==> config.mk <==
export PLATFORM = ihp-sg13g2
export DESIGN_NAME = i2c_target_responder
export DESIGN_NICKNAME = d
export VERILOG_FILES = /design/src/rtl/i2c_target_responder.sv
export SDC_FILE = /design/constraint.sdc
export NUM_CORES = 1
export LEC_CHECK = 0
export BUFFER_PORTS_ARGS = -buffer_cell sg13g2_buf_1
export CORE_UTILIZATION = 55
export CTS_CLUSTER_DIAMETER = 150
export DETAILED_ROUTE_END_ITERATION = 8
export GPL_ROUTABILITY_DRIVEN = 0
export PLACE_DENSITY = 0.79
export SYNTH_ARGS = -nofsm -noshare
export SYNTH_HDL_FRONTEND = slang
export SYNTH_SLANG_ARGS = --single-unit
==> constraint.sdc <==
create_clock -name clk_i -period 3.6 [get_ports clk_i]
set_input_delay 0 -clock clk_i [delete_from_list [all_inputs] [get_ports clk_i]]
set_output_delay 0 -clock clk_i [all_outputs]
set_load 0.005 [all_outputs]
==> src/rtl/i2c_target_responder.sv <==
// I2C target-side bit/byte engine: START/Sr/STOP detection, 7-bit address match,
// RX/TX FIFO handshakes and hold-timed open-drain SDA drive. Never stretches SCL.
module i2c_target_responder #(
   parameter int unsigned HdDatWidth    = 20,
   parameter logic [7:0]  UnderflowByte = 8'hFF
) (
   input  logic                  clk_i,
   input  logic                  rst_i,
   input  logic                  enable_i,
   input  logic                  scl_i,
   input  logic                  sda_i,
   output logic                  sda_o,
   input  logic [6:0]            target_addr_i,
   input  logic [HdDatWidth-1:0] t_hd_dat_i,
   output logic                  rx_wvalid_o,
   input  logic                  rx_wready_i,
   output logic [7:0]            rx_wdata_o,
   input  logic                  tx_rvalid_i,
   output logic                  tx_rready_o,
   input  logic [7:0]            tx_rdata_i,
   output logic                  start_det_o,
   output logic                  stop_det_o,
   output logic                  addr_match_o,
   output logic                  rnw_o,
   output logic                  rx_overflow_o,
   output logic                  tx_underflow_o,
   output logic                  busy_o
);

   typedef enum logic [3:0] {
      IDLE,
      ADDR,
      ADDR_ACK,
      WR_DATA,
      WR_ACK,
      RD_LOAD,
      RD_DATA,
      RD_ACK,
      WAIT_STOP
   } state_e;

   state_e                  state_q, state_d;
   logic                    scl_q, sda_q;
   logic                    scl_rise, scl_fall, start_c, stop_c;
   logic [2:0]              bit_cnt_q, bit_cnt_d;
   logic [7:0]              shift_q, shift_d;
   logic [7:0]              byte_in, load_byte;
   logic                    phase_q, phase_d;
   logic                    ack_ok_q, ack_ok_d;
   logic                    pend_val_q, pend_val_d;
   logic                    pend_q;
   logic [HdDatWidth-1:0]   hold_cnt_q;
   logic                    rnw_d;
   logic                    push_d, ovf_d, match_d;
   logic                    in_load;

   assign scl_rise = scl_i & ~scl_q;
   assign scl_fall = ~scl_i & scl_q;
   assign start_c  = scl_q & scl_i & sda_q & ~sda_i;
   assign stop_c   = scl_q & scl_i & ~sda_q & sda_i;

   assign byte_in   = {shift_q[6:0], sda_i};
   assign load_byte = tx_rvalid_i ? tx_rdata_i : UnderflowByte;

   // The TX pop must land in the single RD_LOAD cycle, so these strobes are combinational.
   assign in_load        = (state_q == RD_LOAD) & enable_i & ~rst_i & ~start_c & ~stop_c;
   assign tx_rready_o    = in_load & tx_rvalid_i;
   assign tx_underflow_o = in_load & ~tx_rvalid_i;
   assign busy_o         = (state_q != IDLE);

   always_ff @(posedge clk_i) begin
      if (rst_i) begin
         scl_q <= 1'b1;
         sda_q <= 1'b1;
      end else begin
         scl_q <= scl_i;
         sda_q <= sda_i;
      end
   end

   always_comb begin
      state_d    = state_q;
      bit_cnt_d  = bit_cnt_q;
      shift_d    = shift_q;
      phase_d    = phase_q;
      ack_ok_d   = ack_ok_q;
      pend_val_d = pend_val_q;
      rnw_d      = rnw_o;
      push_d     = 1'b0;
      ovf_d      = 1'b0;
      match_d    = 1'b0;

      if (scl_fall) pend_val_d = 1'b1;

      if (start_c) begin
         state_d    = ADDR;
         bit_cnt_d  = '0;
         pend_val_d = 1'b1;
      end else if (stop_c) begin
         state_d    = IDLE;
         pend_val_d = 1'b1;
      end else begin
         case (state_q)
            IDLE: ;
            ADDR: begin
               if (scl_rise) begin
                  shift_d   = byte_in;
                  bit_cnt_d = bit_cnt_q + 3'd1;
                  if (bit_cnt_q == 3'd7) begin
                     if (byte_in[7:1] == target_addr_i) begin
                        rnw_d    = byte_in[0];
                        match_d  = 1'b1;
                        ack_ok_d = 1'b1;
                        phase_d  = 1'b0;
                        state_d  = ADDR_ACK;
                     end else begin
                        state_d = WAIT_STOP;
                     end
                  end
               end
            end
            // phase 0: 8th fall schedules the ACK/NACK; phase 1: 9th fall releases it.
            ADDR_ACK, WR_ACK: begin
               if (scl_fall) begin
                  if (!phase_q) begin
                     pend_val_d = ~ack_ok_q;
                     phase_d    = 1'b1;
                  end else begin
                     bit_cnt_d = '0;
                     state_d   = (state_q == ADDR_ACK && rnw_o) ? RD_LOAD : WR_DATA;
                  end
               end
            end
            WR_DATA: begin
               if (scl_rise) begin
                  shift_d   = byte_in;
                  bit_cnt_d = bit_cnt_q + 3'd1;
                  if (bit_cnt_q == 3'd7) begin
                     phase_d  = 1'b0;
                     state_d  = WR_ACK;
                     ack_ok_d = rx_wready_i;
                     push_d   = rx_wready_i;
                     ovf_d    = ~rx_wready_i;
                  end
               end
            end
            // The hold counter was already loaded by the preceding fall; only its value is replaced here.
            RD_LOAD: begin
               shift_d    = load_byte;
               pend_val_d = load_byte[7];
               bit_cnt_d  = '0;
               state_d    = RD_DATA;
            end
            RD_DATA: begin
               if (scl_fall) begin
                  shift_d   = {shift_q[6:0], 1'b0};
                  bit_cnt_d = bit_cnt_q + 3'd1;
                  if (bit_cnt_q == 3'd7) begin
                     pend_val_d = 1'b1;
                     phase_d    = 1'b0;
                     state_d    = RD_ACK;
                  end else begin
                     pend_val_d = shift_q[6];
                  end
               end
            end
            RD_ACK: begin
               if (scl_rise && !phase_q) begin
                  if (!sda_i) phase_d = 1'b1;
                  else        state_d = WAIT_STOP;
               end else if (scl_fall && phase_q) begin
                  state_d = RD_LOAD;
               end
            end
            WAIT_STOP: ;
            default: state_d = IDLE;
         endcase
      end
   end

   always_ff @(posedge clk_i) begin
      if (rst_i || !enable_i) begin
         state_q       <= IDLE;
         bit_cnt_q     <= '0;
         shift_q       <= '0;
         phase_q       <= 1'b0;
         ack_ok_q      <= 1'b0;
         pend_val_q    <= 1'b1;
         pend_q        <= 1'b0;
         hold_cnt_q    <= '0;
         sda_o         <= 1'b1;
         rnw_o         <= 1'b0;
         rx_wvalid_o   <= 1'b0;
         rx_wdata_o    <= '0;
         rx_overflow_o <= 1'b0;
         addr_match_o  <= 1'b0;
         start_det_o   <= 1'b0;
         stop_det_o    <= 1'b0;
      end else begin
         state_q       <= state_d;
         bit_cnt_q     <= bit_cnt_d;
         shift_q       <= shift_d;
         phase_q       <= phase_d;
         ack_ok_q      <= ack_ok_d;
         pend_val_q    <= pend_val_d;
         rnw_o         <= rnw_d;
         rx_wvalid_o   <= push_d;
         rx_overflow_o <= ovf_d;
         addr_match_o  <= match_d;
         start_det_o   <= start_c;
         stop_det_o    <= stop_c;
         if (push_d) rx_wdata_o <= byte_in;

         if (start_c || stop_c) begin
            sda_o  <= 1'b1;
            pend_q <= 1'b0;
         end else if (scl_fall && state_q != IDLE) begin
            hold_cnt_q <= t_hd_dat_i;
            pend_q     <= 1'b1;
         end else if (pend_q) begin
            if (hold_cnt_q == '0) begin
               sda_o  <= pend_val_d;
               pend_q <= 1'b0;
            end else begin
               hold_cnt_q <= hold_cnt_q - 1'b1;
            end
         end
      end
   end

endmodule

==> ihp-sg13g2_excerpts/config.mk <==
# Some lines of ihp-sg13g2/config.mk
# The design's config.mk overrides what is set with ?=.
export DONT_USE_CELLS += \
sg13g2_lgcp_1 \
sg13g2_sighold \
sg13g2_slgcp_1 \
sg13g2_dfrbp_2
export IO_PLACER_V ?= Metal2
export IO_PLACER_H ?= Metal3
export MIN_ROUTING_LAYER    ?= Metal2
export MAX_ROUTING_LAYER    ?= Metal5
==> ihp-sg13g2_excerpts/tech.lef <==
# Some lines of ihp-sg13g2/lef/sg13g2_tech.lef
LAYER Metal1
  TYPE ROUTING ;
  DIRECTION HORIZONTAL ;
  PITCH 0.42 ;
  WIDTH 0.16 ;
END Metal1
LAYER Metal2
  TYPE ROUTING ;
  DIRECTION VERTICAL ;
  PITCH 0.48 ;
  WIDTH 0.20 ;
END Metal2
LAYER Metal3
  TYPE ROUTING ;
  DIRECTION HORIZONTAL ;
  PITCH 0.42 ;
  WIDTH 0.20 ;
END Metal3
LAYER Metal4
  TYPE ROUTING ;
  DIRECTION VERTICAL ;
  PITCH 0.48 ;
  WIDTH 0.20 ;
END Metal4
LAYER Metal5
  TYPE ROUTING ;
  DIRECTION HORIZONTAL ;
  PITCH 0.42 ;
  WIDTH 0.20 ;
END Metal5
# Some lines of ihp-sg13g2/lef/sg13g2_stdcell.lef
SITE CoreSite
  CLASS CORE ;
  SIZE 0.48 BY 3.78 ;
END CoreSite
==> ihp-sg13g2_excerpts/setRC.tcl <==
# Some lines of ihp-sg13g2/setRC.tcl
# kohm/um and pF/um, for estimates until the routed wires are extracted.
set_layer_rc -layer Metal2 -resistance 2.53519E-03 -capacitance 1.69121E-04
set_layer_rc -layer Metal3 -resistance 1.54329E-03 -capacitance 1.82832E-04
set_layer_rc -layer Metal4 -resistance 6.31424E-04 -capacitance 1.66454E-04
set_layer_rc -layer Metal5 -resistance 6.84051E-04 -capacitance 8.57431E-05
set_wire_rc -signal -resistance 2.07259E-03 -capacitance 1.73072E-04
set_wire_rc -clock -resistance 2.48603E-03 -capacitance 1.44812E-04
==> ihp-sg13g2_excerpts/cells.lib <==
/* An excerpt, not the whole library; the values are those that the flow read. It holds, for a
   selection of cell families, the type with the most total area after synthesis of run 1. It also
   covers part of the worst setup path after layout of run 1. Delay tables are given for some arcs
   of that path, cut to the rows and columns near its slews and loads. The other tables are samples,
   cut to their first index points. Other cells, attributes and tables are omitted. */
/* ihp-sg13g2/lib/sg13g2_stdcell_typ_1p20V_25C.lib */
library (sg13g2_stdcell_typ_1p20V_25C) {
  delay_model : table_lookup;
  capacitive_load_unit (1,pf);
  leakage_power_unit : "1pW";
  time_unit : "1ns";
  voltage_unit : "1V";
  input_threshold_pct_fall : 50;
  input_threshold_pct_rise : 50;
  nom_temperature : 25;
  nom_voltage : 1.2;
  output_threshold_pct_fall : 50;
  output_threshold_pct_rise : 50;
  slew_lower_threshold_pct_fall : 20;
  slew_lower_threshold_pct_rise : 20;
  slew_upper_threshold_pct_fall : 80;
  slew_upper_threshold_pct_rise : 80;
  operating_conditions (sg13g2_stdcell_typ_1p20V_25C) {
    process : 1;
    temperature : 25;
    voltage : 1.2;
  }
  power_lut_template (POWER_7x7ds1) {
    variable_1 : input_transition_time;
    variable_2 : total_output_net_capacitance;
  }
  lu_table_template (TIMING_DELAY_7x7ds1) {
    variable_1 : input_net_transition;
    variable_2 : total_output_net_capacitance;
  }
  power_lut_template (passive_POWER_7x1ds1) {
    variable_1 : input_transition_time;
  }
  cell (sg13g2_a21oi_1) {
    area : 9.072;
    cell_leakage_power : 114.477;
    pin (Y) {
      direction : "output";
      function : "!((A1*A2)+B1)";
      timing () {
        related_pin : "A2";
        timing_sense : negative_unate;
        timing_type : combinational;
        cell_fall (TIMING_DELAY_7x7ds1) {
          index_1 ("0.174, 0.3294");
          index_2 ("0.0234, 0.039");
          values ( \
            "0.207923, 0.275062", \
            "0.261257, 0.336195" \
          );
        }
      }
      internal_power () {
        related_pin : "B1";
        rise_power (POWER_7x7ds1) {
          index_1 ("0.0186, 0.0966");
          index_2 ("0.001, 0.0234");
          values ( \
            "0.00220478, 0.00264468", \
            "0.00214634, 0.00240001" \
          );
        }
      }
    }
    pin (A1) {
      direction : "input";
      capacitance : 0.00301392;
      rise_capacitance : 0.00298592;
      fall_capacitance : 0.00304192;
    }
    pin (A2) {
      direction : "input";
      capacitance : 0.00304949;
      rise_capacitance : 0.00309582;
      fall_capacitance : 0.00300316;
    }
    pin (B1) {
      direction : "input";
      capacitance : 0.00287829;
      rise_capacitance : 0.0029488;
      fall_capacitance : 0.00280779;
    }
  }
  cell (sg13g2_buf_1) {
    area : 7.2576;
    pin (X) {
      direction : "output";
      function : "A";
      timing () {
        related_pin : "A";
        timing_sense : positive_unate;
        timing_type : combinational;
        cell_rise (TIMING_DELAY_7x7ds1) {
          index_1 ("0.0966, 0.174, 0.3294");
          index_2 ("0.001, 0.0234, 0.039, 0.0648");
          values ( \
            "0.0829743, 0.149228, 0.192875, 0.26469", \
            "0.103788, 0.170779, 0.214343, 0.286279", \
            "0.132908, 0.202704, 0.246186, 0.317797" \
          );
        }
      }
    }
    pin (A) {
      direction : "input";
      capacitance : 0.00226339;
      rise_capacitance : 0.00229273;
      fall_capacitance : 0.00223405;
    }
  }
  cell (sg13g2_dfrbpq_1) {
    area : 48.9888;
    cell_leakage_power : 510.516;
    pin (Q) {
      direction : "output";
      function : "IQ";
      timing () {
        related_pin : "CLK";
        timing_sense : non_unate;
        timing_type : rising_edge;
        cell_fall (TIMING_DELAY_7x7ds1) {
          index_1 ("0.0186, 0.0966");
          index_2 ("0.001, 0.0234, 0.039, 0.0648");
          values ( \
            "0.154285, 0.209118, 0.243731, 0.300859", \
            "0.191894, 0.246853, 0.281603, 0.338701" \
          );
        }
      }
    }
    pin (CLK) {
      direction : "input";
      capacitance : 0.00276968;
      rise_capacitance : 0.00296935;
      fall_capacitance : 0.00253673;
      internal_power () {
        rise_power (passive_POWER_7x1ds1) {
          index_1 ("0.0186, 0.0966, 0.174");
          values ( \
            "0.0110468, 0.0106605, 0.0106869" \
          );
        }
      }
    }
    pin (D) {
      direction : "input";
      capacitance : 0.00141962;
      rise_capacitance : 0.00140953;
      fall_capacitance : 0.00142972;
    }
    pin (RESET_B) {
      direction : "input";
      capacitance : 0.00508666;
      rise_capacitance : 0.00509659;
      fall_capacitance : 0.00507838;
    }
    ff (IQ,IQN) {
      clear : "RESET_B'";
      clocked_on : "CLK";
      next_state : "D";
    }
  }
  cell (sg13g2_nand2_1) {
    area : 7.2576;
    cell_leakage_power : 81.2456;
    pin (Y) {
      direction : "output";
      function : "!(A*B)";
    }
    pin (A) {
      direction : "input";
      capacitance : 0.00288593;
      rise_capacitance : 0.00292764;
      fall_capacitance : 0.00284422;
    }
    pin (B) {
      direction : "input";
      capacitance : 0.00297812;
      rise_capacitance : 0.00309603;
      fall_capacitance : 0.0028602;
    }
  }
  cell (sg13g2_nand3_1) {
    area : 9.072;
    pin (Y) {
      direction : "output";
      function : "!(A*B*C)";
      timing () {
        related_pin : "B";
        timing_sense : negative_unate;
        timing_type : combinational;
        cell_rise (TIMING_DELAY_7x7ds1) {
          index_1 ("0.0186, 0.0966, 0.174");
          index_2 ("0.001, 0.0234");
          values ( \
            "0.0295372, 0.0930953", \
            "0.057047, 0.136423", \
            "0.0721303, 0.171405" \
          );
        }
      }
    }
    pin (A) {
      direction : "input";
      capacitance : 0.00287977;
      rise_capacitance : 0.00291574;
      fall_capacitance : 0.0028438;
    }
    pin (B) {
      direction : "input";
      capacitance : 0.00300949;
      rise_capacitance : 0.00311491;
      fall_capacitance : 0.00290407;
    }
    pin (C) {
      direction : "input";
      capacitance : 0.00297917;
      rise_capacitance : 0.00310025;
      fall_capacitance : 0.00285809;
    }
  }
  cell (sg13g2_nand4_1) {
    area : 10.8864;
    pin (Y) {
      direction : "output";
      function : "!(A*B*C*D)";
      timing () {
        related_pin : "A";
        timing_sense : negative_unate;
        timing_type : combinational;
        cell_fall (TIMING_DELAY_7x7ds1) {
          index_1 ("0.0966, 0.174, 0.3294");
          index_2 ("0.001, 0.0234");
          values ( \
            "0.0832838, 0.269501", \
            "0.101703, 0.302745", \
            "0.128065, 0.362824" \
          );
        }
      }
    }
    pin (A) {
      direction : "input";
      capacitance : 0.00287103;
      rise_capacitance : 0.00290247;
      fall_capacitance : 0.00283958;
    }
    pin (B) {
      direction : "input";
      capacitance : 0.00301034;
      rise_capacitance : 0.00310698;
      fall_capacitance : 0.00291369;
    }
    pin (C) {
      direction : "input";
      capacitance : 0.00302907;
      rise_capacitance : 0.00313842;
      fall_capacitance : 0.00291972;
    }
    pin (D) {
      direction : "input";
      capacitance : 0.00299934;
      rise_capacitance : 0.00312127;
      fall_capacitance : 0.00287742;
    }
  }
  cell (sg13g2_nor2_1) {
    area : 7.2576;
    pin (Y) {
      direction : "output";
      function : "!(A+B)";
      timing () {
        related_pin : "B";
        timing_sense : negative_unate;
        timing_type : combinational;
        cell_rise (TIMING_DELAY_7x7ds1) {
          index_1 ("0.0966, 0.174, 0.3294");
          index_2 ("0.001, 0.0234");
          values ( \
            "0.0583183, 0.203188", \
            "0.0706742, 0.236449", \
            "0.0875366, 0.294866" \
          );
        }
      }
    }
    pin (A) {
      direction : "input";
      capacitance : 0.00304068;
      rise_capacitance : 0.00301218;
      fall_capacitance : 0.00306918;
    }
    pin (B) {
      direction : "input";
      capacitance : 0.00291906;
      rise_capacitance : 0.00299277;
      fall_capacitance : 0.00284534;
    }
  }
}
; ---- Word-level counts from Yosys, hierarchy flattened
; Index checks and enable logic that the tools add are counted.
[word_totals]
ff_bits = 55
inputBits = 42
output_inout_bits = 18
[classes]
addsub = 2
n_eq_ne = 36
muxes = 61
bitwise_logic = 30
n_reduce_logical = 33
[ops]
columns = operator, count
row1 = 20-bit two-way mux, 3
row2 = 4-bit two-way mux, 12
row3 = 11-bit AND reduction, 3
row4 = 1-bit two-way mux, 32
row5 = 4-bit != test (second input constant), 8
row6 = 4-bit one-hot mux with 7 select lines, 1
row7 = 2-bit != test (second input constant), 12
row8 = 7-bit one-hot mux with 3 select lines, 1
row9 = 20-bit logical NOT, 1
row10 = 20-bit by 1-bit subtractor with 20-bit output (second input constant), 1
row11 = 1-bit inverter, 17
row12 = 4-bit by 3-bit == test with 1-bit output (second input constant), 4
row13 = 3-bit two-way mux, 5
row14 = 7-bit two-way mux, 2
row15 = 1-bit AND, 13
row16 = 3-bit one-hot mux with 4 select lines, 1
row17 = 6-bit AND reduction, 2
row18 = 6-bit OR reduction, 2
row19 = 5-bit != test (second input constant), 2
row20 = 2-bit OR reduction, 5
row21 = 4-bit by 2-bit == test with 1-bit output (second input constant), 2
row22 = 8-bit two-way mux, 1
row23 = 8-bit AND reduction, 1
row24 = 4-bit nonzero test, 2
row25 = 21 further kinds, 29

; ---- Depth between registers and ports, before layout
; Gate-level depths: netlist of run 1.
[depth]
word_depth = 8
mapped_depth = 9
depth_no_buf = 6

; ---- Least setup slack after synthesis of run 1
; No wires, ideal clock.
[synth_timing]
path_type = flip-flop to flip-flop
start = register hold_cnt_q[9]
end = register sda_o
setup_time_ps = 124
t_arrival_ps = 1138
required_ps = 3476
path_slack_ps = 2338
stages_incl_launch_ff = 9
n_path_buf = 2
path_cell_list = dfrbpq_1 or4_1 buf_4 nor4_2 and2_1 buf_8 nand4_1 nor3_1 a21oi_1
[synth_between]
elab_chain_len = 2
[synth_rtl]
columns = item, line
row1 = "start, declared", 52  ; logic [HdDatWidth-1:0] hold_cnt_q;
row2 = "start signal, assigned", 218  ; hold_cnt_q <= t_hd_dat_i;
row3 = "start signal, assigned", 225  ; hold_cnt_q <= hold_cnt_q - 1'b1;
row4 = 20-bit logical NOT, 221  ; if (hold_cnt_q == '0) begin
row5 = 3-bit AND reduction (no source line), n/a
row6 = "end signal, assigned", 222  ; sda_o <= pend_val_d;
row7 = "end, declared", 12  ; output logic sda_o,
; No other way between the ends.
; A chain may end at the register's enable or synchronous reset.

; ---- Worst setup path after layout of run 1
[layout_timing]
start = register state_q[0]
end = register hold_cnt_q[18]
[layout_between]
elab_chain_len = 4
word_cells_on_any_way = 6
classes_between = 1 x eq/ne / 1 x mux / 4 x reduce/logical
[layout_rtl]
columns = item, line
row1 = "start, declared", 42  ; state_e state_q, state_d;
row2 = "start signal, assigned", 200  ; state_q <= state_d;
row3 = 4-bit nonzero test (*), 217  ; end else if (scl_fall && state_q != IDLE) begin
row4 = 1-bit logical AND (*), 217
row5 = 2-bit != test (no source line) or 2-bit nonzero test (tied branches), n/a
row6 = 3-bit AND reduction (no source line), n/a
; Mark *: on every way between the ends. The rest lies on a longest branch, timed or not.

; ---- Use of the excerpt's cells after synthesis of run 1
[synth_cell_usage]
columns = lib_cell, count, area_um2
row1 = dfrbpq_1, 55, 2694.4
row2 = a21oi_1, 45, 408.2
row3 = nand2_1, 44, 319.3
row4 = nand3_1, 32, 290.3
row5 = nor2_1, 33, 239.5
row6 = buf_1, 13, 94.3
row7 = nand4_1, 6, 65.3
row8 = other types (26), 212, 2222.3
row9 = total, 440, 6333.7

; ---- Cell delays on the worst setup path of the routed design of run 1
; Loads are pin plus wire capacitance. Wire resistance can move a delay away from a plain table lookup.
[layout_path_start]
path_type = flip-flop to flip-flop
launch_clock_arrival_ns = 0.2351
[layout_path_arcs]
columns = lib_cell, pins, edges, wire_delay_in_ns, input_transition_ns, load_pF, arc_delay_ns
row1 = dfrbpq_1, CLK to Q, rise to fall, 0.0000, 0.0530, 0.0342, 0.2495
row2 = nor2_1, B to Y, fall to rise, 0.0006, 0.1103, 0.0234, 0.2086
row3 = a21oi_1, A2 to Y, rise to fall, 0.0003, 0.2075, 0.0371, 0.2793
row4 = nor2_1, B to Y, fall to rise, 0.0011, 0.2375, 0.0220, 0.2491
row5 = buf_1, A to X, rise to rise, 0.0002, 0.2325, 0.0349, 0.2144
row6 = buf_1, A to X, rise to rise, 0.0007, 0.1484, 0.0363, 0.1994
row7 = nand4_1, A to Y, rise to fall, 0.0008, 0.1539, 0.0051, 0.1330
row8 = nand3_1, B to Y, fall to rise, 0.0000, 0.1096, 0.0037, 0.0694
[layout_path_end]
t_arrival_ns = 1.8416
required_ns = 3.7173
path_slack_ns = 1.8756

==> flow_metrics.tcl, run 1 <==
set metrics [dict create \
    drt_wl_total_mm 12.8 \
    first_pass_iters 5 \
    cts-htree-levels 3 \
    crit_type "flip-flop to flip-flop" \
    setup_tns_ns 0 \
    grt_pass1_wl_mm 20.9 \
    period_share_pct 47.9 \
    die_h_um 142 \
    ys_ff_latch 55 \
    layout-drive-gt1-share_pct 2.79 \
    worst-path-max-fanout 8 \
    nets 616 \
    drv_cap 0 \
    clock_power_share_pct 20.0 \
    detailed_place_hpwl_mm 9.99 \
    cts_root_buf "buf_4" \
    tritoncts "built" \
    antenna_found_initial 0 \
    drcViolationCount 0 \
    vias 3495 \
    min-delay-start "t_hd_dat_i[14]" \
    worstHoldPathType "primary input to flip-flop" \
    seq_area_um2 2690 \
    final-instance-count-excl-fill 573 \
    holdPathEnd "hold_cnt_q[14]" \
    worstPathArrival_ns 1.84 \
    tap_cells 0 \
    antenna_cells 0 \
    die_x_um 142 \
    num_rows 28 \
    final-max-slew-violation-count 0 \
    power_density_nw_per_um2 152 \
    track_usage_pct 8.94 \
    route.metal4.wl_um 929 \
    grt_max_degree 9 \
    design_area_um2 7430 \
    postRouteAntennaNets 0 \
    cts_sinks 55 \
    layout.filler_cells 609 \
    port_buffers 59 \
    crit_required_ns 3.72 \
    cts_max_path_buffers 2 \
    grt_pass1_vias 3408 \
    yosys_warnings 1 \
    io_pins 60 \
    wl_metal3_mm 5.16 \
    finClkSkew_ns 0.00452 \
    netlist_area_um2 6330 \
    wire_per_inst_um 22.4 \
    rsz0062_at_grt "no" \
    total_leakage_power_nw 272 \
    area_growth_pct 17.3 \
    power.internal_uw 949 \
    cts_resized 0 \
    reg2reg_depth 7 \
    placed_cell_area_um2 6970 \
    end_kind "flip-flop" \
    post-route-min-period_ns 1.72 \
    whs_path_depth 4 \
    netlist_instances 440 \
    fmax_mhz 580 \
    multi_input_area_um2 3180 \
    postLayoutCoreUtil_pct 65.6 \
    critPathLaunchType "flip-flop" \
    r2r-end "hold_cnt_q[18]" \
    via_per_inst 6.10 \
    placed_cells 543 \
    seq_area_frac_synth_pct 42.5 \
    status "finished clean" \
    wirelength_metal2_mm 6.68 \
    drt_iter0_markers 354 \
    r2r-start "state_q[0]" \
    fp.dieArea_um2 20300 \
    grt_overflow_total 0 \
    r2r_slack_ns 1.88 \
    synth.distinct_cells 33 \
    clock_latency_ns 0.24 \
    tightest_slew_ns 0.387 \
    seqPwrFrac_pct 73.1 \
    hold_viol 0 \
    vdd_drop_max_uv 1740 \
    p_sw_uw 178 \
    cts_setup_buffers 0 \
    core-area_um2 11300 \
    start_util_pct 55.9 \
    drv_fanout 0 \
    synth_top_flop_cell "dfrbpq_1" \
    slew_headroom_pct 84.6 \
    clk_pin_slew_ns 0.05 \
    power_frac_comb_pct 6.9 \
    p_sw_share_pct 15.8 \
    setup_viol 0 \
    fin_hold_ws_ns 0.0510 \
    syn_area_per_cell_um2 14.4 \
    cts_made_buffers 9 \
]
critical path, stage by stage, from the launching register on:
cell      delay (ns)
dfrbpq_1        0.25
nor2_1          0.21
a21oi_1         0.28
nor2_1          0.25
buf_1           0.21
buf_1           0.20
nand4_1         0.13
nand3_1         0.07
cells by family after synthesis:
| group | after synthesis | share of synthesized area (%) |
|---|---|---|
| mux | 4 | 1.15 |
| simple gates | 226 | 32.5 |
| flops | 55 | 42.5 |
| other cells | 1 | 0.115 |
| xor+xnor | 9 | 2.06 |
| buf+inv | 49 | 7.08 |
| compound gates | 96 | 14.5 |
cell type report:
cell class,count,share of cell area (%)
clock buffers,9,1.76
multi-input cells,335,42.9
tie cells,55,5.37
flip-flops and latches,55,36.3
repair buffers,104,12.6
clock inverters,1,0.0733
inverters,14,1.05
registers in the layout (all words and copies together) (netlist names), 3 cells and up:
signal and cells:
shift_q 7, state_q 4, bit_cnt_q 3, hold_cnt_q 20, rx_wdata_o 8
cells in the final DEF (no fill, tap or decap), drive strengths merged:
| cell | netlist | routed |
|---|---|---|
| nand3 | 32 | 32 |
| nor3 | 23 | 23 |
| nand2 | 44 | 44 |
| xor2 | 4 | 4 |
| o21ai | 35 | 35 |
| mux2 | 4 | 4 |
| dlygate4sd3 | 0 | 20 |
| tiehi | 1 | 55 |
| a221oi | 3 | 3 |
| nor2b | 13 | 13 |
| and2 | 12 | 12 |
| nor4 | 14 | 14 |
| a22oi | 9 | 9 |
| xnor2 | 5 | 5 |
| a21oi | 46 | 46 |
| or3 | 2 | 2 |
| nand3b | 12 | 12 |
| or2 | 14 | 14 |
| inv | 14 | 15 |
| nand4 | 6 | 6 |
| buf | 35 | 93 |
| nand2b | 16 | 16 |
| dfrbpq | 55 | 55 |
| a21o | 3 | 3 |
| nor2 | 34 | 34 |
| or4 | 4 | 4 |
metrics by stage:
step	power (mW)	setup slack [ns]
after floorplan	0.881	2.34
after global placement	0.897	2.03
after detailed placement	0.899	1.90
after CTS	1.13	1.87
after global routing	1.17	1.69
final	1.13	1.88
timing repair:
action	in CTS	in global routing
hold buffers	19	1
endpoints found under the hold margin	21	1
endpoints found under the setup margin	0	0
how the worst max path moves through the flow:
| stage | from | to | slack (ns) | depth (start not counted) |
|---|---|---|---|---|
| 6_report | state_q[0] | hold_cnt_q[18] | 1.88 | 7 |
| 3_5_place_dp | state_q[0] | hold_cnt_q[18] | 1.90 | 7 |
| 4_1_cts | state_q[0] | hold_cnt_q[18] | 1.87 | 7 |
| 3_3_place_gp | hold_cnt_q[9] | hold_cnt_q[9] | 2.03 | 7 |
| 2_1_floorplan | hold_cnt_q[9] | sda_o | 2.34 | 8 |
| 5_1_grt | state_q[0] | hold_cnt_q[3] | 1.69 | 7 |
power groups by stage:
stage	registers [mW]	logic [mW]	clock network, mW
finish	0.823	0.0777	0.226
global route	0.822	0.0870	0.257
CTS	0.823	0.0757	0.234
detailed placement	0.836	0.0631	0
global placement	0.835	0.0617	0
floorplan	0.835	0.0461	0
routing by layer:
layer,vias to the layer above,part of all wire [%],track usage (%)
Metal1,1782,-,-
Metal3,163,40,12.6
Metal5,-,0.49,0
Metal2,1545,52,24.4
Metal4,5,7.2,0.161
synth_stat cells (all sizes together) (4+ instances only):
library cell,n,area share (%)
buf,35,5.8
nand2b,16,2.3
or4,4,0.92
a22oi,9,1.5
nand3b,12,2.4
inv,14,1.2
xor2,4,0.92
nand3,32,4.6
nand4,6,1.0
nor2,34,4.0
dfrbpq,55,43
and2,12,1.7
nand2,44,5.0
mux2,4,1.1
nor3,23,3.4
a21oi,46,6.7
nor2b,13,1.9
nor4,14,2.9
xnor2,5,1.1
or2,14,2.0
o21ai,35,5.0
(Power assumes the default switching activity.)
==> inputs of run 2 (changes only) <==
--- a/config.mk
+++ b/config.mk
@@ -5,6 +5,7 @@
 export SDC_FILE = /design/constraint.sdc
 export NUM_CORES = 1
 export LEC_CHECK = 0
+export ABC_AREA = 1
 export BUFFER_PORTS_ARGS = -buffer_cell sg13g2_buf_1
 export CORE_UTILIZATION = 55
 export CTS_CLUSTER_DIAMETER = 150
==> constraint.sdc (replaced) <==
create_clock -name clk_i -period 1.6 [get_ports clk_i]
set_input_delay 0 -clock clk_i [delete_from_list [all_inputs] [get_ports clk_i]]
set_output_delay 0 -clock clk_i [all_outputs]
set_load 0.005 [all_outputs]
==> flow_metrics.tcl, run 2 <==
set metrics [dict create \
    status "finished clean" \
    clk_pin_slew_ns 0.05 \
    num_rows 27 \
    drv_fanout 0 \
    cts-htree-levels 3 \
    grt_max_degree 9 \
    io_pins 60 \
    fin_hold_ws_ns 0.0338 \
    tap_cells 0 \
    synth.distinct_cells 29 \
    drcViolationCount 0 \
    seq_area_frac_synth_pct 43.2 \
    cts_made_buffers 9 \
    detailed_place_hpwl_mm 9.58 \
    period_share_pct 90.3 \
    port_buffers 59 \
    synth_top_area_share_pct 43.2 \
    worstPathArrival_ns 1.57 \
    antenna_cells 0 \
    drt_iter0_markers 303 \
    worst-path-max-fanout 8 \
    final_common_cell "buf_1" \
    area_growth_pct 18.0 \
    via_per_inst 5.38 \
    die_h_um 142 \
    yosys_warnings 1 \
    synth_compound_area_share_pct 12.6 \
    route.metal4.wl_um 501 \
    synth_top_flop_cell "dfrbpq_1" \
    tritoncts "built" \
    layout_common_cells "buf_1, nand2_1, nor2_1" \
    cts_max_path_buffers 2 \
    slew_headroom_pct 89.1 \
    die_x_um 142 \
    synth_xor_area_share_pct 2.09 \
    fp.dieArea_um2 20000 \
    nets 670 \
    netlist_top_cells_count "nand2_1, nor2_1, inv_1" \
    first_pass_iters 4 \
    cts_sinks 55 \
    setup_tns_ns 0 \
    grt_overflow_total 0 \
    synth_mux_area_share_pct 0 \
    finClkSkew_ns 0.00520 \
    rsz0062_at_grt "no" \
    core-area_um2 10800 \
    antenna_found_initial 0 \
    track_usage_pct 8.47 \
    end_kind "flip-flop" \
    tightest_slew_ns 0.274 \
    synth_area_leaders "dfrbpq_1, nand2_1, nor2_1" \
    netlist_instances 485 \
    syn_area_per_cell_um2 12.9 \
    synth_comb_area_leader "simple AND/OR/NAND/NOR gates" \
    largestRegisters "hold_cnt_q (20), rx_wdata_o (8), shift_q (7)" \
    post-route-min-period_ns 1.44 \
    largest_register_ffs 20 \
    synthSimpleGateAreaFrac_pct 33.7 \
    largest_register "hold_cnt_q" \
    ys_ff_latch 55 \
    hold_viol 0 \
    drt_wl_total_mm 12.0 \
    wirelength_metal2_mm 6.35 \
    busiest_layer "Metal2" \
    critPathLaunchType "flip-flop" \
    layout.filler_cells 585 \
    vdd_drop_max_uv 3750 \
    crit_required_ns 1.73 \
    postRouteAntennaNets 0 \
    netlist_area_um2 6240 \
    layout-drive-gt1-share_pct 4.94 \
    cts_root_buf "buf_4" \
    synth_area_leader_cell "dfrbpq_1" \
    start_util_pct 57.6 \
    grt_pass1_vias 3320 \
    fmax_mhz 693 \
    grt_pass1_wl_mm 19.4 \
    wire_per_inst_um 19.1 \
    yosysMostFrequentCell "nand2_1" \
    power_density_nw_per_um2 362 \
    vias 3374 \
    wl_metal3_mm 5.15 \
    multi_input_area_um2 3020 \
    use_metal4_pct 0 \
    grtUsagemetal3_pct 12.7 \
    total_leakage_power_nw 242 \
    seq_area_um2 2690 \
    final-max-slew-violation-count 0 \
    drv_cap 0 \
    worstHoldPathType "primary input to flip-flop" \
    clock_latency_ns 0.24 \
    use_metal2_pct 22.4 \
    crit_type "flip-flop to flip-flop" \
    setup_viol 0 \
]
==> run 2: path summary, 6_finish.rpt <==
path                            slack (ns)  cells past startpoint           from        endpoint
worst max-delay path                  0.16                     12  hold_cnt_q[0]  hold_cnt_q[13]
worst min register to register        0.29                      2  rx_wdata_o[0]   rx_wdata_o[0]
worst max register to register        0.16                     12  hold_cnt_q[0]  hold_cnt_q[13]
worst min-delay path                  0.03                      5  tx_rdata_i[6]      shift_q[6]
==> run 2: timing repair <==
action | 4_1_cts | 5_1_grt
hold buffers | 3 | 1
setup buffers | 0 | 1
gates resized for setup | 0 | 2
hold endpoints to repair | 3 | 1
endpoints found under the setup margin | 0 | 16
==> run 2: per-stage QoR <==
step / setup slack (ns) / area [um^2] / utilization (%) / instances / power [mW]
floorplan: 0.296 / 6630 / - / 539 / 2.09
global placement: 0.190 / 7150 / 66.0 / 612 / 2.17
detailed placement: 0.179 / 7150 / 66.0 / 612 / 2.17
CTS: 0.0726 / 7330 / 67.7 / 625 / 2.68
global route: 0.0244 / 7360 / 68.0 / 627 / 2.78
finish: 0.156 / 7360 / 68.0 / 627 / 2.67
==> run 2: power breakdown <==
part / internal, mW / total (mW) / switching, mW
registers: 1.86 / 1.87 / 0.00927
logic: 0.109 / 0.286 / 0.177
clock network: 0.210 / 0.512 / 0.302
==> run 2: final cells by class <==
| class | count | area share, % |
|---|---|---|
| repair buffers | 96 | 10.4 |
| clock buffers | 9 | 1.77 |
| inverters | 62 | 4.66 |
| multi-input cells | 349 | 41.1 |
| tie cells | 55 | 5.42 |
| clock inverters | 1 | 0.0739 |
| flip-flops and latches | 55 | 36.6 |
==> run 2: worst max-delay path: stages (launching register included) <==
cell      delay [ns]
dfrbpq_1        0.23
nor2_2          0.08
nand3_1         0.11
buf_1           0.14
nor3_2          0.10
buf_1           0.19
nand3_1         0.14
nand2_1         0.07
nand3_1         0.07
nand2_1         0.04
nand3_1         0.08
nand2_1         0.05
nor2_1          0.03
==> run 2: cells by family after synthesis <==
family | after synthesis
and+or+nand+nor | 255
DFF | 55
AOI/OAI and AO/OA | 85
other | 1
buffers and inverters | 80
xor gates and xnor gates | 9
==> run 2: metal layers <==
layer | up-vias | share of wire, %
Metal1 | 1837 | -
Metal2 | 1440 | 53
Metal5 | - | 0
Metal3 | 97 | 43
Metal4 | 0 | 4.2
==> inputs of run 3 (changes only) <==
--- a/config.mk
+++ b/config.mk
@@ -12,6 +12,7 @@
 export DETAILED_ROUTE_END_ITERATION = 8
 export GPL_ROUTABILITY_DRIVEN = 0
 export PLACE_DENSITY = 0.79
+export SETUP_SLACK_MARGIN = 0.4
 export SYNTH_ARGS = -nofsm -noshare
 export SYNTH_HDL_FRONTEND = slang
 export SYNTH_SLANG_ARGS = --single-unit
==> flow_metrics.tcl, run 3 (synthesis results as in run 2) <==
set metrics [dict create \
    cts_max_path_buffers 2 \
    fin_hold_ws_ns 0.0392 \
    p_sw_share_pct 19.4 \
    clock_power_share_pct 20.2 \
    largestRegisters "hold_cnt_q (20), rx_wdata_o (8), shift_q (7)" \
    crit_required_ns 1.72 \
    layout_common_cells "buf_1, nand2_1, tiehi" \
    final_common_cell "buf_1" \
    grt_pass1_wl_mm 21.3 \
    clk_pin_slew_ns 0.05 \
    wl_metal3_mm 5.61 \
    worst-path-max-fanout 6 \
    cp-startpoint "hold_cnt_q[0]" \
    track_usage_pct 9.20 \
    crit_chain "nor2_2 > nand3_1 > nor2b_2 > nand3_1 > nor2b_1 > nand3_1 > nand2_2 > nand2_2 > buf_8 > nand3_1 > nand2_1 > nor2_1" \
    grt_pass1_vias 3512 \
    setup_tns_ns 0 \
    r2r-end "hold_cnt_q[7]" \
    total_leakage_power_nw 200 \
    seqPwrFrac_pct 66.5 \
    die_x_um 142 \
    tightest_slew_ns 0.277 \
    wirelength_metal2_mm 8.03 \
    cts_sinks 55 \
    fp.dieArea_um2 20000 \
    r2r-start "hold_cnt_q[0]" \
    nets 741 \
    r2r_slack_ns 0.13 \
    drv_fanout 0 \
    worstPathArrival_ns 1.59 \
    drcViolationCount 0 \
    area_growth_pct 34.5 \
    crit_top_cell "nand3_1" \
    postRouteAntennaNets 0 \
    end_kind "flip-flop" \
    slew_headroom_pct 88.9 \
    final-max-slew-violation-count 0 \
    final-instance-count-excl-fill 704 \
    first_pass_iters 5 \
    via_per_inst 5.67 \
    grt_overflow_total 0 \
    tritoncts "built" \
    cts-htree-levels 3 \
    layout-drive-gt1-share_pct 18.8 \
    tap_cells 0 \
    route.metal4.wl_mm 1.31 \
    port_buffers 59 \
    grt_max_degree 9 \
    start_util_pct 57.6 \
    wire_per_inst_um 21.3 \
    power.internal_mw 2.27 \
    power_frac_comb_pct 13.2 \
    topRoutingLayerUsed "Metal5" \
    postLayoutCoreUtil_pct 77.5 \
    largest_register_ffs 20 \
    post-route-min-period_ns 1.47 \
    whs_path_depth 4 \
    die_h_um 142 \
    cts_root_buf "buf_4" \
    vdd_drop_max_uv 4020 \
    fmax_mhz 680 \
    core-area_um2 10800 \
    crit_end "hold_cnt_q[7]" \
    rsz0062_at_grt "yes" \
    p_sw_uw 546 \
    clock_latency_ns 0.24 \
    cp_num_cells 12 \
    antenna_cells 0 \
    status "finished clean" \
    detailed_place_hpwl_mm 9.85 \
    vias 3990 \
    placed_cells 617 \
    reg2reg_depth 12 \
    cts_made_buffers 9 \
    drt_wl_total_mm 15.0 \
    finClkSkew_ns 0.0122 \
    hold_viol 0 \
    path_buf_inv 1 \
    largest_register "hold_cnt_q" \
    worstHoldPathType "primary input to flip-flop" \
    crit_family "simple AND/OR/NAND/NOR gates" \
    io_pins 60 \
    drv_cap 0 \
    drt_iter0_markers 397 \
    max_stage_delay_ns 0.20 \
    power_density_nw_per_um2 335 \
    period_share_pct 91.8 \
    crit_type "flip-flop to flip-flop" \
    antenna_found_initial 0 \
    setup_viol 0 \
    slowest_stage "dfrbpq_2" \
    min-delay-start "rst_i" \
    num_rows 27 \
    critPathLaunchType "flip-flop" \
]
-- run 3: final cells by class --
| type | instances | area (um^2) |
|---|---|---|
| Timing Repair Buffer | 167 | 1450 |
| Sequential cell | 55 | 2710 |
| Inverter | 62 | 390 |
| Multi-Input combinational cell | 349 | 3270 |
| Tie cell | 55 | 399 |
| Clock inverter | 1 | 5.44 |
| Clock buffer | 15 | 174 |
| Fill cell | 484 | 2430 |
-- run 3: how the worst min path moves through the flow --
stage | to
after floorplan | scl_q
after global placement | scl_q
after detailed placement | scl_q
after CTS | scl_q
after global routing | start_det_o
final | start_det_o
-- run 3: metrics by stage --
stage          total power [mW]  instance area, um^2  setup WS [ns]
6_report                   2.81                 8400          0.130
2_1_floorplan              2.10                 6670          0.312
4_1_cts                    2.77                 7850          0.284
3_5_place_dp               2.17                 7160          0.150
3_3_place_gp               2.16                 7160          0.191
5_1_grt                    2.91                 8400         0.0332
-- run 3: routing by layer --
metal / vias up / global-route usage [%]
Metal4: 4 / 0.395
Metal3: 239 / 12.8
Metal1: 1993 / -
Metal2: 1754 / 25.1
Metal5: - / 0
-- run 3: tightest hold or removal path, delay by kind of cell --
kind	cells	cell delay, ns
buf+inv	2	0.09
simple gates	2	0.15
-- run 3: repair_timing --
| item | 4_1_cts | 5_1_grt |
|---|---|---|
| endpoints found under the setup margin | 47 | 50 |
| hold endpoints to repair | 5 | 0 |
| hold buffers | 4 | 0 |
| resized for setup | 45 | 80 |
| pin swaps | 12 | 37 |
| setup buffers | 38 | 29 |
-- run 3: power by group through the flow --
stage / Sequential [mW] / Clock (mW) / Combinational, mW
6_report: 1.87 / 0.569 / 0.372
3_3_place_gp: 1.90 / 0 / 0.264
4_1_cts: 1.87 / 0.580 / 0.320
3_5_place_dp: 1.90 / 0 / 0.269
5_1_grt: 1.87 / 0.632 / 0.411
2_1_floorplan: 1.90 / 0 / 0.200
